--- src/rtl/kpd_pkg.sv ---
// Shared types and helpers for the matrix keypad scanner.
package kpd_pkg;

  typedef enum logic [1:0] {
    SCAN    = 2'd0,
    CONFIRM = 2'd1,
    HELD    = 2'd2
  } kpd_state_t;

  // Active-low one-cold strobe: column idx of n drives bit (n-1-idx) low.
  function automatic logic [31:0] onecold(input int unsigned idx, input int unsigned n);
    return ~(32'd1 << (n - 32'd1 - idx));
  endfunction

  // True when exactly one of the low n bits of pat is zero.
  function automatic logic row_onehot_ok(input logic [31:0] pat, input int unsigned n);
    int unsigned zeros;
    zeros = 0;
    for (int unsigned i = 0; i < 32; i++) begin
      if (i < n && ((pat >> i) & 32'd1) == 32'd0) zeros++;
    end
    return zeros == 1;
  endfunction

endpackage

--- src/rtl/kpd_scanner_if.sv ---
// Key-event valid/ready handshake between the scanner and its consumer.
interface kpd_scanner_if #(
  parameter int unsigned CODE_W = 4
);
  logic [CODE_W-1:0] key_code;
  logic              key_valid;
  logic              key_ready;

  modport master (output key_code, output key_valid, input key_ready);
  modport slave  (input key_code, input key_valid, output key_ready);
endinterface

--- src/rtl/kpd_coldrv.sv ---
// Column index counter with registered one-cold active-low strobe decode.
module kpd_coldrv
  import kpd_pkg::*;
#(
  parameter int unsigned NCOLS = 4,
  parameter int unsigned CW    = 2
) (
  input  logic             clk,
  input  logic             reset_n,
  input  logic             advance,
  input  logic             hold,
  output logic [CW-1:0]    col,
  output logic [NCOLS-1:0] kpc
);

  // Step to the next column (wrapping) and re-decode the strobe in the same edge.
  always_ff @(posedge clk or negedge reset_n) begin
    if (!reset_n) begin
      col <= '0;
      kpc <= NCOLS'(onecold(0, NCOLS));
    end else if (advance && !hold) begin
      if (col == CW'(NCOLS - 1)) begin
        col <= '0;
        kpc <= NCOLS'(onecold(0, NCOLS));
      end else begin
        col <= col + 1'b1;
        kpc <= NCOLS'(onecold(32'(col) + 32'd1, NCOLS));
      end
    end
  end

endmodule

--- src/rtl/kpd_scanner.sv ---
// Matrix keypad scanner: column strobing, row synchronisation, debounce,
// and a valid/ready key-event output with sticky overrun.
module kpd_scanner
  import kpd_pkg::*;
#(
  parameter int unsigned NCOLS    = 4,
  parameter int unsigned NROWS    = 4,
  parameter int unsigned SETTLE   = 4,
  parameter int unsigned DEBOUNCE = 16
) (
  input  logic             clk,
  input  logic             reset_n,
  input  logic [NROWS-1:0] kpr,
  output logic [NCOLS-1:0] kpc,
  kpd_scanner_if.master    key_if,
  output logic             key_down,
  output logic             overrun,
  input  logic             clr_overrun
);

  localparam int unsigned CODE_W  = $clog2(NROWS * NCOLS);
  localparam int unsigned CW      = ($clog2(NCOLS) > 1) ? $clog2(NCOLS) : 1;
  localparam int unsigned RW      = ($clog2(NROWS) > 1) ? $clog2(NROWS) : 1;
  localparam int unsigned CNT_MAX = (SETTLE > DEBOUNCE) ? SETTLE : DEBOUNCE;
  localparam int unsigned CNT_W   = $clog2(CNT_MAX + 1);

  kpd_state_t        state;
  logic [CNT_W-1:0]  cnt;
  logic [RW-1:0]     row;
  logic [RW-1:0]     row_sel;
  logic [NROWS-1:0]  pattern;
  logic [NROWS-1:0]  sync1;
  logic [NROWS-1:0]  kpr_s;
  logic [CW-1:0]     col;
  logic [CODE_W-1:0] code;
  logic              dwell_last;
  logic              single_row;
  logic              release_done;
  logic              advance;
  logic              hold;

  // Two-flop synchroniser for the asynchronous row inputs; idle level is all ones.
  always_ff @(posedge clk or negedge reset_n) begin
    if (!reset_n) begin
      sync1 <= '1;
      kpr_s <= '1;
    end else begin
      sync1 <= kpr;
      kpr_s <= sync1;
    end
  end

  // Row index of the (single) low row; row 0 is the MSB of kpr_s.
  always_comb begin
    row_sel = '0;
    for (int unsigned r = 0; r < NROWS; r++) begin
      if (kpr_s[NROWS-1-r] == 1'b0) row_sel = RW'(r);
    end
  end

  // Column stepping: idle/ghost sample in SCAN, or a confirmed release in HELD.
  always_comb begin
    dwell_last   = (state == SCAN) && (cnt == CNT_W'(SETTLE - 1));
    single_row   = row_onehot_ok(32'(kpr_s), NROWS);
    release_done = (state == HELD) && (kpr_s == '1) && (cnt == CNT_W'(DEBOUNCE - 1));
    advance      = (dwell_last && !single_row) || release_done;
    hold         = (state != SCAN) && !release_done;
    code         = CODE_W'(row) * CODE_W'(NCOLS) + CODE_W'(col);
  end

  kpd_coldrv #(
    .NCOLS (NCOLS),
    .CW    (CW)
  ) u_coldrv (
    .clk     (clk),
    .reset_n (reset_n),
    .advance (advance),
    .hold    (hold),
    .col     (col),
    .kpc     (kpc)
  );

  // Scan/confirm/held FSM with registered event, key_down and overrun outputs.
  // One counter serves as dwell, press-stable and release-stable count since
  // the three uses never overlap in time.
  always_ff @(posedge clk or negedge reset_n) begin
    if (!reset_n) begin
      state            <= SCAN;
      cnt              <= '0;
      row              <= '0;
      pattern          <= '1;
      key_if.key_code  <= '0;
      key_if.key_valid <= 1'b0;
      key_down         <= 1'b0;
      overrun          <= 1'b0;
    end else begin
      if (key_if.key_valid && key_if.key_ready) key_if.key_valid <= 1'b0;
      if (clr_overrun) overrun <= 1'b0;

      unique case (state)
        SCAN: begin
          if (dwell_last) begin
            cnt <= '0;
            if (single_row) begin
              row     <= row_sel;
              pattern <= kpr_s;
              state   <= CONFIRM;
            end
          end else begin
            cnt <= cnt + 1'b1;
          end
        end
        CONFIRM: begin
          if (kpr_s != pattern) begin
            state <= SCAN;
            cnt   <= '0;
          end else if (cnt == CNT_W'(DEBOUNCE - 1)) begin
            state    <= HELD;
            cnt      <= '0;
            key_down <= 1'b1;
            if (!key_if.key_valid || key_if.key_ready) begin
              key_if.key_code  <= code;
              key_if.key_valid <= 1'b1;
            end else begin
              overrun <= 1'b1;
            end
          end else begin
            cnt <= cnt + 1'b1;
          end
        end
        HELD: begin
          if (kpr_s != '1) begin
            cnt <= '0;
          end else if (cnt == CNT_W'(DEBOUNCE - 1)) begin
            state    <= SCAN;
            cnt      <= '0;
            key_down <= 1'b0;
          end else begin
            cnt <= cnt + 1'b1;
          end
        end
        default: begin
          state <= SCAN;
          cnt   <= '0;
        end
      endcase
    end
  end

endmodule
--- src/flat_wrapper.sv ---
// flat-port wrapper written by rule: the top's interface ports become plain ports
module kpd_scanner_flat import kpd_pkg::*;
#(
  parameter int unsigned NCOLS    = 4,
  parameter int unsigned NROWS    = 4,
  parameter int unsigned SETTLE   = 4,
  parameter int unsigned DEBOUNCE = 16
)
  (clk, reset_n, kpr, kpc, key_down, overrun, clr_overrun, key_if_key_code, key_if_key_valid, key_if_key_ready);
  kpd_scanner_if key_if_i ();
  input  logic clk;
  input  logic reset_n;
  input  logic [NROWS-1:0] kpr;
  output logic [NCOLS-1:0] kpc;
  output logic key_down;
  output logic overrun;
  input  logic clr_overrun;
  output wire logic [$bits(key_if_i.key_code)-1:0] key_if_key_code;
  output wire logic [$bits(key_if_i.key_valid)-1:0] key_if_key_valid;
  input wire logic [$bits(key_if_i.key_ready)-1:0] key_if_key_ready;
  assign key_if_key_code = key_if_i.key_code;
  assign key_if_key_valid = key_if_i.key_valid;
  assign key_if_i.key_ready = key_if_key_ready;
  kpd_scanner #(.NCOLS(NCOLS), .NROWS(NROWS), .SETTLE(SETTLE), .DEBOUNCE(DEBOUNCE)) u_core (.clk(clk), .reset_n(reset_n), .kpr(kpr), .kpc(kpc), .key_if(key_if_i), .key_down(key_down), .overrun(overrun), .clr_overrun(clr_overrun));
endmodule
--- config.mk ---
export PLATFORM = ihp-sg13g2
export DESIGN_NAME = kpd_scanner_flat
export DESIGN_NICKNAME = d
export VERILOG_FILES = /design/src/rtl/kpd_pkg.sv /design/src/rtl/kpd_scanner_if.sv /design/src/rtl/kpd_coldrv.sv /design/src/rtl/kpd_scanner.sv /design/src/flat_wrapper.sv
export SDC_FILE = /design/constraint.sdc
export NUM_CORES = 1
export LEC_CHECK = 0
export ABC_AREA = 1
export BUFFER_PORTS_ARGS = -buffer_cell sg13g2_buf_1
export CAP_MARGIN = 0
export CORE_MARGIN = 20
export CORE_UTILIZATION = 45
export DETAILED_ROUTE_END_ITERATION = 8
export GPL_TIMING_DRIVEN = 0
export PLACE_DENSITY = 0.64
export SLEW_MARGIN = 20
export SYNTH_ARGS = -nofsm -noshare
export SYNTH_HDL_FRONTEND = slang
export SYNTH_SLANG_ARGS = --single-unit
--- constraint.sdc ---
create_clock -name clk -period 1.5 [get_ports clk]
set_input_delay 0.075 -clock clk [delete_from_list [all_inputs] [get_ports clk]]
set_output_delay 0.075 -clock clk [all_outputs]
set_load 0.1 [all_outputs]
Word level (Yosys, flattened, before mapping) --
Cells that the tools add are included. W data, S select, Z words.
Storage, ports and cells: register bits after elaboration 34, word-level logic and storage cells 99, output and inout bits 11
Operators by class: bitwise gates (word level) 2, muxes and demuxes 36, equal/unequal tests 16, add/subtract/negate cells 8, shift operators 1, reduce and logical (&&, ||, !) cells 24
Operator list (number):
- $logic_not A32 Y1 | 4
- $mux W32 | 3
- $add A32 B1 Y32 const B | 2
- $eq A32 B1 Y1 const B | 1
- $shl A1 B32 Y4 const A | 1
- $mux W5 | 4
- $mux W2 | 9
- $mux W1 | 16
- $pmux W5 S3 | 1
- $reduce_and A5 Y1 | 2
- $logic_and A1 B1 Y1 | 7
- $ne A2 B1 Y1 const B | 3
- $ne A2 B2 Y1 const B | 3
- $pmux W2 S3 | 1
- $add A5 B1 Y5 const B | 1
- $eq A5 B2 Y1 const B | 1
- $eq A5 B4 Y1 const B | 1
- $add A4 B2 Y4 | 1
- $eq A2 B2 Y1 const B | 2
- $eq A4 B4 Y1 const B | 1
- $logic_not A1 Y1 | 4
- $mux W4 | 1
- $ne A4 B4 Y1 | 1
- $ne A4 B4 Y1 const B | 1
- other kinds (14) | 16

Depth between registers and ports, before layout --
Gate-level depths: netlist (run 1).
depth after elaboration 13, gate-level depth with buffers 9, depth with buffers taken out 9

By module --
A second synthesis (run 1) with hierarchy kept.
Second synthesis, totals: cell total of the unflattened synthesis 169, area, all modules 2750.6 um^2
Modules (own cells, without submodules):
- kpd_scanner | area each 2253.5 um^2, seq. area each 1371.7 um^2, cells each 137, instances 1
- kpd_coldrv | area each 497.1 um^2, seq. area each 293.9 um^2, cells each 32, instances 1

Worst setup path before layout (run 1) --
OpenSTA, ideal clock, no wires.
path type register to register, start reg, netlist name u_core.key_if.key_valid, end reg, netlist name u_core.key_if.key_code[0], path slack 502 ps, data arrival time 878 ps, stages on the path, launching flop included 6, clock period less this slack 998 ps, library setup time 120 ps, path buffers 0, cells stage by stage dfrbpq_1 > nor2b_1 > inv_1 > nand3_1 > nand2_1 > nand2_1
On the way: longest elaborated chain between the ends 3
Ends and longest elaborated chain:
- $logic_not A1 Y1 | line kpd_scanner.sv:121 | if (!key_if.key_valid || key_if.key_ready) begin
- $logic_or A1 B1 Y1 | line kpd_scanner.sv:121
- $reduce_and A4 Y1 (no line)
No other way between the ends. A chain may end at the register's enable or synchronous reset.

Final worst setup path (run 1) --
start reg u_core.state[0], end reg u_core.row[0]
On the way: longest elaborated chain between the ends 3
Ends and longest elaborated chain:
- start: declaration | line kpd_scanner.sv:27 | kpd_state_t state;
- start signal: assignment | line kpd_scanner.sv:88 | state <= SCAN;
- start signal: assignment | line kpd_scanner.sv:107 | state <= CONFIRM;
- start signal: assignment | line kpd_scanner.sv:115 | state <= SCAN;
- $logic_not A2 Y1 * | line kpd_scanner.sv:63, kpd_scanner.sv:100
- $logic_and A1 B1 Y1 | line kpd_scanner.sv:63 | dwell_last = (state == SCAN) && (cnt == CNT_W'(SETTLE - 1));
- $reduce_and A3 Y1 (no line) *
- end signal: assignment | line kpd_scanner.sv:105 | row <= row_sel;
- end: declaration | line kpd_scanner.sv:29 | logic [RW-1:0] row;
Mark *: on every way between the ends. The rest lies on a longest branch, timed or not.

==> results of run 1 <==
-- power by group --
part	total, W	internal (W)	switching [W]
logic	0.000635	0.000209	0.000426
registers	0.00165	0.00154	0.000103
clock network	0.000451	0.000231	0.000219
-- placed cells by master, fill, tap and decap left out, drive strengths merged --
master       Yosys  routed
nand2           45      45
dfrbpq          34      34
buf              0      33
inv             26      32
nor2            16      16
o21ai           11      11
nand3           10      10
xnor2            7       7
nor2b            6       6
nand4            5       5
nand2b           4       4
dlygate4sd3      0       4
nor3             4       4
a21oi            3       3
-- how the worst max path moves through the flow --
stage                                endpoint  slack [ns]                     from
floorplan           u_core.key_if.key_code[0]        0.50  u_core.key_if.key_valid
global placement                u_core.cnt[0]        0.37                  reset_n
detailed placement          u_core.pattern[1]        0.36          u_core.state[0]
CTS                             u_core.row[0]        0.34          u_core.state[0]
global route                u_core.pattern[1]        0.15          u_core.state[0]
finish                          u_core.row[0]        0.34          u_core.state[0]
-- flip-flops by register name, indices dropped and copies added (netlist names) --
signal / flops
u_core.sync1: 4
u_core.pattern: 4
u_core.row: 2
u_core.key_if.key_valid: 1
u_core.overrun: 1
u_core.key_down: 1
u_core.u_coldrv.col: 2
u_core.cnt: 5
u_core.key_if.key_code: 4
u_core.kpr_s: 4
u_core.u_coldrv.kpc: 4
u_core.state: 2
-- area by class of cell --
| type | instances | area (um2) | area share |
|---|---|---|---|
| clock buffers | 9 | 130.6 | 0.04096 |
| clock inverters | 6 | 32.66 | 0.01024 |
| inverters | 26 | 145.2 | 0.04551 |
| multi-input cells | 111 | 976.1 | 0.3060 |
| flip-flops and latches | 34 | 1666 | 0.5222 |
| repair buffers | 28 | 239.5 | 0.07509 |
-- metrics by stage --
| stage | power [W] | hold WS (ns) |
|---|---|---|
| after detailed placement | 0.002287 | 0.1836 |
| after floorplan | 0.002143 | 0.1258 |
| after global routing | 0.002869 | 0.03121 |
| after CTS | 0.002752 | 0.02699 |
| final | 0.002733 | 0.03691 |
| after global placement | 0.002252 | 0.1825 |
-- logic make-up (layout without fill, tap and decap cells) --
group / Yosys count / after routing / synth area share
simple gates: 90 / 90 / 0.2682
flops: 34 / 34 / 0.5977
buf+inv: 26 / 69 / 0.05208
compound gates: 14 / 14 / 0.04557
xor+xnor: 7 / 7 / 0.03646
-- layer usage --
metal | wire length, um | global-route usage
Metal2 | 2401 | 0.1227
Metal3 | 1928 | 0.07573
Metal4 | 78 | 0
Metal5 | 0 | 0
-- critical path: stages, from the launching register on --
cell and delay, ns:
dfrbpq_1 0.20, nor2_2 0.10, nand2_1 0.06, nor3_1 0.13
inv_1 0.09, nor2_2 0.09, buf_1 0.18, o21ai_1 0.10
o21ai_1 0.06
==> flow_summary_export.csv, run 1 <==
group,metric,value,unit
grt,grt.overflow.total,0,
yosys,synth_cell_types,16,
power_and_ir_drop,powerDensity,856.8,nW/um2
min_path,hold_depth,3,
route,ant_nets,0,
cells_and_area,drive_gt1_frac,0.08879,
flow_run,cap_violations,0,
timing,tightestPinTransition,0.4262,ns
yosys,synthTopCellsByArea,"dfrbpq_1 60%, nand2_1 11%, inv_1 4.7%",
yosys,synthTopCellsByCount,"41 x nand2_1, 34 x dfrbpq_1, 24 x inv_1",
cells_and_area,layout.cells.non_filler,214,
floorplan,die_x,118.7,um
cells_and_area,diodes,0,
cells_and_area,syn_to_final_growth,14.45,%
setup_path,reg2reg_from,"u_core.state[0]",
setup_path,r2r_end,"u_core.row[0]",
clocking,clk_latency,0.22,ns
clocking,cts-resized-gates,0,
power_and_ir_drop,p_leak,184.0,nW
clocking,clkSinkCount,34,
grt,grt_max_degree,9,
setup_path,worstSetupEndpointType,"flip-flop",
setup_path,worstPathRequired,1.59,ns
cells_and_area,design_area,3190,um2
timing,final_max_slew_viol_count,0,
floorplan,nWellTaps,0,
timing,fmax,863.9,MHz
clocking,holdBufCountCts,4,
timing,fin_skew,0.002920,ns
route,dr.first_iter.drc_count,64,
grt,antenna_found_initial,0,
grt,grt_pass1_wl,7135,um
place,globalplace.congestion,0.4966,
cells_and_area,postLayoutCoreUtil,0.5393,
timing,fin_ws,0.3424,ns
route,drc,0,
setup_path,cp-start-kind,"flip-flop",
min_path,hp-class,"in -> reg",
floorplan,dieArea,14090,um2
timing,finalSetupViolCount,0,
route,viasPerCell,5.673,
clocking,cts_setup_buffers,0,
place,dp.cells,195,
setup_path,rr_worst_depth,8,
clocking,h-tree-depth,3,
timing,fin_crit,1.158,ns
setup_path,cp_max_fo,8,
timing,grt_setup_unrepaired,"false",
place,placed_cell_area,2961,um2
yosys,synthFlopType,"dfrbpq_1",
place,port_buffers,18,
floorplan,rows,20,
floorplan,coreArea,5915,um2
setup_path,r2r_slack,0.34,ns
timing,drv_fanout,0,
yosys,synth.yosys.seq_area_share,0.5977,
setup_path,cp.arrival,1.25,ns
timing,fin_setup_tns,0,ns
clocking,clkTransAtPathRegs,0.04,ns
clocking,cts_root_buf,"buf_4",
grt,grt_usage,0.04810,
status,outcome,"finished, final reports clean",
yosys,synth_most_common_cell,"nand2_1",
route,wl_per_cell,20.60,um
place,dp_slack,0.3644,ns
min_path,min_to,"u_core.overrun",
power_and_ir_drop,peakVddDrop,9.231,mV
yosys,synth_fp_nets,179,
timing,hold_viol,0,
floorplan,start_util,0.4712,
timing,fin_crit_sh,0.7717,
setup_path,critical_path_class,"reg -> reg",
clocking,numCtsBuffers,9,
floorplan,ios,19,
yosys,synthCells,171,
grt,grt_pass1_vias,1192,
timing,max_slew_margin,0.8300,
clocking,cts_tree,"done",
route,dr.pass1.iters,4,
yosys,syn_area_per_cell,16.30,um2
yosys,synth_top_cell_area_share,0.5977,
min_path,hp-start,"clr_overrun",
cells_and_area,fin_nets,218,
place,dpl.hpwl,3338,um
cells_and_area,nFillCells,338,
floorplan,fp.dieH,118.7,um
route,via_count,1214,
clocking,clockBufferDepth,2,
route,drt_wl_total,4408,um
yosys,syn_area,2787,um2
yosys,ys_warn_count,1,
yosys,yosysTopAreaCell,"dfrbpq_1",
yosys,synth.ff_latch_count,34,
Note: power is estimated with default switching activity, not from simulation.
==> inputs of run 2 (changes only) <==
PLACE_DENSITY = 0.67   (was 0.64)
clock period = 0.95 ns   (was 1.5 ns; I/O delays follow)
==> run 2 against run 1 <==
  * The flow now finishes with violations (setup timing)
  * Sequential power rose by 60%
  * Worst setup slack got worse by 0.41 ns
  * Non-clock buffer count rose by 27
  * Critical endpoint is now u_core.overrun
  * Clock skew rose by 0.00086 ns
  * Combinational power rose by 92%
  * Largest power group unchanged
  * Total power rose by 67%
  * Fmax rose by 14%
==> flow_summary_export.csv, run 2 (synthesized netlist as in run 1, its figures left out) <==
group,metric,value,unit
setup_path,cp_num_buf_inv,4,
clocking,clockBufferDepth,2,
setup_path,cp.arrival,1.10,ns
setup_path,cp_max_fo,5,
min_path,hp-class,"in -> reg",
grt,grt_usage,0.04971,
place,port_buffers,18,
clocking,cts_root_buf,"buf_4",
setup_path,rr_worst_depth,8,
clocking,clkSinkCount,34,
cells_and_area,postLayoutCoreUtil,0.5994,
power_and_ir_drop,p_seq_frac,0.579,
power_and_ir_drop,power.share.switching,0.2813,
timing,grt_setup_unrepaired,"true",
timing,hold_viol,0,
grt,grt.overflow.total,0,
timing,fin_crit_sh,1.067,
power_and_ir_drop,pwr-share-clk,0.155,
setup_path,r2r_slack,-0.06,ns
floorplan,start_util,0.4712,
timing,max_slew_margin,0.8277,
power_and_ir_drop,peakVddDrop,10.37,mV
min_path,hold_depth,3,
setup_path,reg2reg_from,"u_core.cnt[2]",
clocking,cts_tree,"done",
cells_and_area,nFillCells,322,
power_and_ir_drop,power,0.004560,W
status,violations,"setup timing",
floorplan,fp.dieH,118.7,um
place,dpl.hpwl,3129,um
timing,tightestPinTransition,0.4321,ns
min_path,hp-start,"clr_overrun",
power_and_ir_drop,p_leak,166.5,nW
flow_run,cap_violations,0,
grt,grt_pass1_wl,7545,um
timing,fmax,986.7,MHz
clocking,clkTransAtPathRegs,0.04,ns
power_and_ir_drop,internal_power,0.003277,W
clocking,clk_latency,0.22,ns
timing,fin_crit,1.013,ns
setup_path,worstSetupEndpointType,"flip-flop",
floorplan,die_x,118.7,um
setup_path,critical_path.startpoint,"u_core.cnt[2]",
floorplan,coreArea,5915,um2
setup_path,r2r_end,"u_core.overrun",
cells_and_area,diodes,0,
route,dr.pass1.iters,4,
floorplan,dieArea,14090,um2
status,outcome,"finished, violations left",
cells_and_area,drive_gt1_frac,0.2490,
route,dr.first_iter.drc_count,83,
timing,fin_ws,-0.06344,ns
route,viasPerCell,5.456,
cells_and_area,syn_to_final_growth,27.21,%
setup_path,cp_slowest_cell,"dfrbpq_2",
route,drt_wl_total,4849,um
setup_path,cpPeakStageDelay,0.21,ns
timing,drv_fanout,0,
setup_path,worstPathRequired,1.04,ns
min_path,min_to,"u_core.overrun",
floorplan,rows,20,
route,via_count,1315,
setup_path,critical_path_class,"reg -> reg",
setup_path,crit_chain,"inv_4 -> nor3_2 -> nand2_2 -> buf_4 -> inv_4 -> nand4_1 -> buf_4 -> o21ai_1",
power_and_ir_drop,powerDensity,1286,nW/um2
cells_and_area,largest_reg_flops,5,
timing,final_max_slew_viol_count,0,
power_and_ir_drop,switchingPower,0.001283,W
grt,antenna_found_initial,0,
setup_path,crit_family,"simple AND/OR/NAND/NOR gates",
grt,grt_pass1_vias,1270,
timing,fin_skew,0.003783,ns
timing,finalSetupViolCount,13,
place,globalplace.congestion,0.5007,
route,drc,0,
cells_and_area,layout_commonest_cell,"buf_1",
cells_and_area,fin_nets,245,
grt,grt_max_degree,9,
cells_and_area,regMostFlops,"u_core.cnt",
route,wl_per_cell,20.12,um
cells_and_area,final_cell_mix,"42 x buf_1, 33 x nand2_1, 27 x inv_1",
power_and_ir_drop,pwr-share-comb,0.267,
floorplan,nWellTaps,0,
setup_path,cp-start-kind,"flip-flop",
route,ant_nets,0,
floorplan,ios,19,
clocking,numCtsBuffers,9,
clocking,h-tree-depth,3,
## run 2: metal layers
layer | GRT usage | routed length (um) | up-vias
Metal1 | - | - | 698
Metal5 | 0 | 0 | -
Metal4 | 0 | 74 | 2
Metal3 | 0.07496 | 1919 | 23
Metal2 | 0.1312 | 2853 | 592
## run 2: worst register-to-register path: stages, from the launching register on
cell	delay [ns]
dfrbpq_2	0.21
inv_4	0.04
nor3_2	0.12
nand2_2	0.09
buf_4	0.10
inv_4	0.04
nand4_1	0.10
buf_4	0.11
o21ai_1	0.08
## run 2: how the worst max path moves through the flow
stage               slack, ns                   endpoint  cells past startpoint
detailed placement      -0.22          u_core.pattern[1]                      8
CTS                     -0.03             u_core.overrun                      7
floorplan                0.02  u_core.key_if.key_code[0]                      7
finish                  -0.06             u_core.overrun                      8
global route            -0.12             u_core.overrun                      8
global placement        -0.14              u_core.row[1]                      8
## run 2: layout make-up
| cell class | count | area, um2 | area share |
|---|---|---|---|
| timing repair buffer | 55 | 482.6 | 0.1361 |
| clock inverter | 6 | 32.66 | 0.009212 |
| multi-input combinational | 111 | 1052 | 0.2968 |
| clock buffer | 9 | 130.6 | 0.03685 |
| inverter | 26 | 161.5 | 0.04555 |
| sequential | 34 | 1686 | 0.4754 |
## run 2: power groups by stage
stage	combinational, W	sequential [W]	clock [W]
floorplan	0.000719	0.00267	0
global placement	0.000944	0.00261	0
detailed placement	0.000973	0.00262	0
CTS	0.00111	0.00261	0.000724
global route	0.00132	0.00266	0.000783
finish	0.00122	0.00264	0.000705
## run 2: through the flow
| step | setup WS, ns | hold WS [ns] | instances | setup TNS [ns] | area (um2) |
|---|---|---|---|---|---|
| floorplan | 0.01880 | 0.09834 | 171 | 0 | 2789 |
| global placement | -0.1403 | 0.1574 | 189 | -6.313 | 2919 |
| detailed placement | -0.2245 | 0.1569 | 195 | -2.979 | 2963 |
| CTS | -0.02736 | 0.01556 | 234 | -0.06430 | 3413 |
| global route | -0.1206 | 0.01128 | 241 | -1.663 | 3545 |
| finish | -0.06344 | 0.02039 | 241 | -0.2725 | 3545 |
## run 2: what timing repair did
action | in CTS | in global routing
hold endpoints to repair | 4 | 0
hold buffers | 4 | 0
setup buffers | 20 | 7
endpoints found under the setup margin | 25 | 26
gates resized for setup | 18 | 24
pin swaps | 9 | 11
==> inputs of run 3 (changes only) <==
TNS_END_PERCENT = 5   (was default)
==> run 3 against run 2 <==
  * The run still ends with setup timing unresolved
  * Count of clock-buffer cells in the layout unchanged
  * Flip-flop and latch count unchanged
  * Via count down 3.0%
  * Sequential power about the same
  * Die area unchanged
  * Wire length down 2.9%
  * First-iteration DRC count down 54%
  * Clock skew about the same
  * Worst setup slack better by 0.020 ns
  * Core utilization down 1.6 points
  * Non-clock buffer count down 6
  * Sequential share of layout area up 1.2 points
  * Largest power group unchanged
==> flow_summary_export.csv, run 3 (synthesized netlist as in run 1, its figures left out) <==
group,metric,value,unit
status,outcome,"finished, violations left",
status,violations,"setup timing",
floorplan,nWellTaps,0,
min_path,hp-class,"in -> reg",
setup_path,crit_chain,"nand2_2 -> nor3_2 -> nand2_2 -> nor2_2 -> nand3_1 -> nand2_1 -> nand2_1",
route,via_count,1276,
cells_and_area,layout.area.seq,1684,um2
route,dr.first_iter.drc_count,38,
clocking,numCtsBuffers,9,
timing,max_slew_margin,0.8282,
timing,drv_fanout,0,
route,wl_per_cell,20.03,um
floorplan,die_x,118.7,um
route,viasPerCell,5.430,
clocking,cts_tree,"done",
floorplan,dieArea,14090,um2
cells_and_area,regMostFlops,"u_core.cnt",
power_and_ir_drop,powerDensity,1303,nW/um2
route,dr.pass1.iters,4,
grt,grt_max_degree,9,
setup_path,cp.arrival,1.09,ns
flow_run,cap_violations,0,
cells_and_area,layout_commonest_cell,"buf_1",
route,drt_wl_total,4708,um
clocking,clockBufferDepth,2,
cells_and_area,syn_to_final_growth,23.83,%
cells_and_area,nFillCells,329,
setup_path,cp_slowest_cell,"dfrbpq_2",
route,ant_nets,0,
timing,fmax,1007,MHz
timing,tightestPinTransition,0.4307,ns
cells_and_area,drive_gt1_frac,0.2043,
timing,finalSetupViolCount,14,
timing,fin_ws,-0.04312,ns
cells_and_area,largest_reg_flops,5,
route,wl_metal4,102,um
setup_path,cp-start-kind,"flip-flop",
cells_and_area,multiInputGateArea,1022,um2
timing,fin_crit_sh,1.045,
clocking,h-tree-depth,3,
cells_and_area,fin_nets,239,
clocking,clk_latency,0.22,ns
place,globalplace.congestion,0.5007,
setup_path,cp_max_fo,4,
timing,fin_skew,0.003654,ns
route,wl_metal2,2705,um
timing,hold_viol,0,
clocking,clkTransAtPathRegs,0.04,ns
clocking,clkSinkCount,34,
cells_and_area,diodes,0,
setup_path,worstPathRequired,1.05,ns
setup_path,cpPeakStageDelay,0.19,ns
power_and_ir_drop,power,0.004496,W
grt,grt_pass1_vias,1235,
cells_and_area,postLayoutCoreUtil,0.5834,
floorplan,fp.dieH,118.7,um
cells_and_area,design_area,3451,um2
floorplan,ios,19,
power_and_ir_drop,peakVddDrop,11.72,mV
timing,whs,0.02218,ns
grt,grt_usage,0.04905,
setup_path,worstSetupEndpointType,"flip-flop",
floorplan,coreArea,5915,um2
grt,grt_pass1_wl,7401,um
place,dpl.hpwl,3129,um
floorplan,rows,20,
timing,grt_setup_unrepaired,"true",
route,route.metal3.wl,1901,um
power_and_ir_drop,p_leak,170.5,nW
grt,antenna_found_initial,0,
timing,fin_setup_tns,-0.2030,ns
grt,grt.overflow.total,0,
timing,final_max_slew_viol_count,0,
clocking,cts_root_buf,"buf_4",
place,port_buffers,18,
floorplan,start_util,0.4712,
place,placed_cell_area,2963,um2
cells_and_area,final_cell_mix,"39 x buf_1, 38 x nand2_1, 27 x inv_1",
route,drc,0,
timing,fin_crit,0.9931,ns
setup_path,critical_path_class,"reg -> reg",
[run 3: critical path, delay by kind of cell (launching register included)]
family / cells / cell delay (ns)
and+or+nand+nor: 7 / 0.67
DFF: 1 / 0.19
[run 3: final cells by class]
type	count	share of cell area
clock buffer	9	0.03785
clock inverter	6	0.009464
inverter	26	0.04469
multi-input combinational	111	0.2960
sequential	34	0.4879
timing repair buffer	49	0.1241
[run 3: repair_timing]
action                                 4_1_cts  5_1_grt
pin swaps                                    8        8
endpoints found under the hold margin        4        0
setup endpoints to repair                   25       26
setup buffers                               13        8
gates resized for setup                     15       14
hold buffers                                 4        0
[run 3: power by group]
group	total, W	switching, W	internal, W
Combinational	0.00116	0.000739	0.000420
Clock	0.000705	0.000339	0.000365
Sequential	0.00263	0.000168	0.00246
Total	0.00450	0.00125	0.00325
[run 3: path summary, 6_finish.rpt]
check                           slack, ns            start                         to  cells after the start
min in group asynchronous            0.19          reset_n     u_core.u_coldrv.kpc[0]                      2
worst min register to register       0.19  u_core.sync1[0]            u_core.kpr_s[0]                      0
worst max-delay path                -0.04    u_core.cnt[0]  u_core.key_if.key_code[1]                      7
worst min-delay path                 0.02      clr_overrun             u_core.overrun                      3
worst max register to register      -0.04    u_core.cnt[0]  u_core.key_if.key_code[1]                      7
max in group asynchronous            0.38          reset_n  u_core.key_if.key_code[3]                      3
[run 3: routing by layer]
layer | share of wire | track usage
Metal5 | 0 | 0
Metal4 | 0.022 | 0
Metal3 | 0.40 | 0.07343
Metal2 | 0.57 | 0.1302
[run 3: per-stage QoR]
| stage | setup slack (ns) | instances |
|---|---|---|
| floorplan | 0.01880 | 171 |
| detailed placement | -0.2245 | 195 |
| global route | -0.1305 | 235 |
| global placement | -0.1403 | 189 |
| CTS | -0.04057 | 227 |
| finish | -0.04312 | 235 |
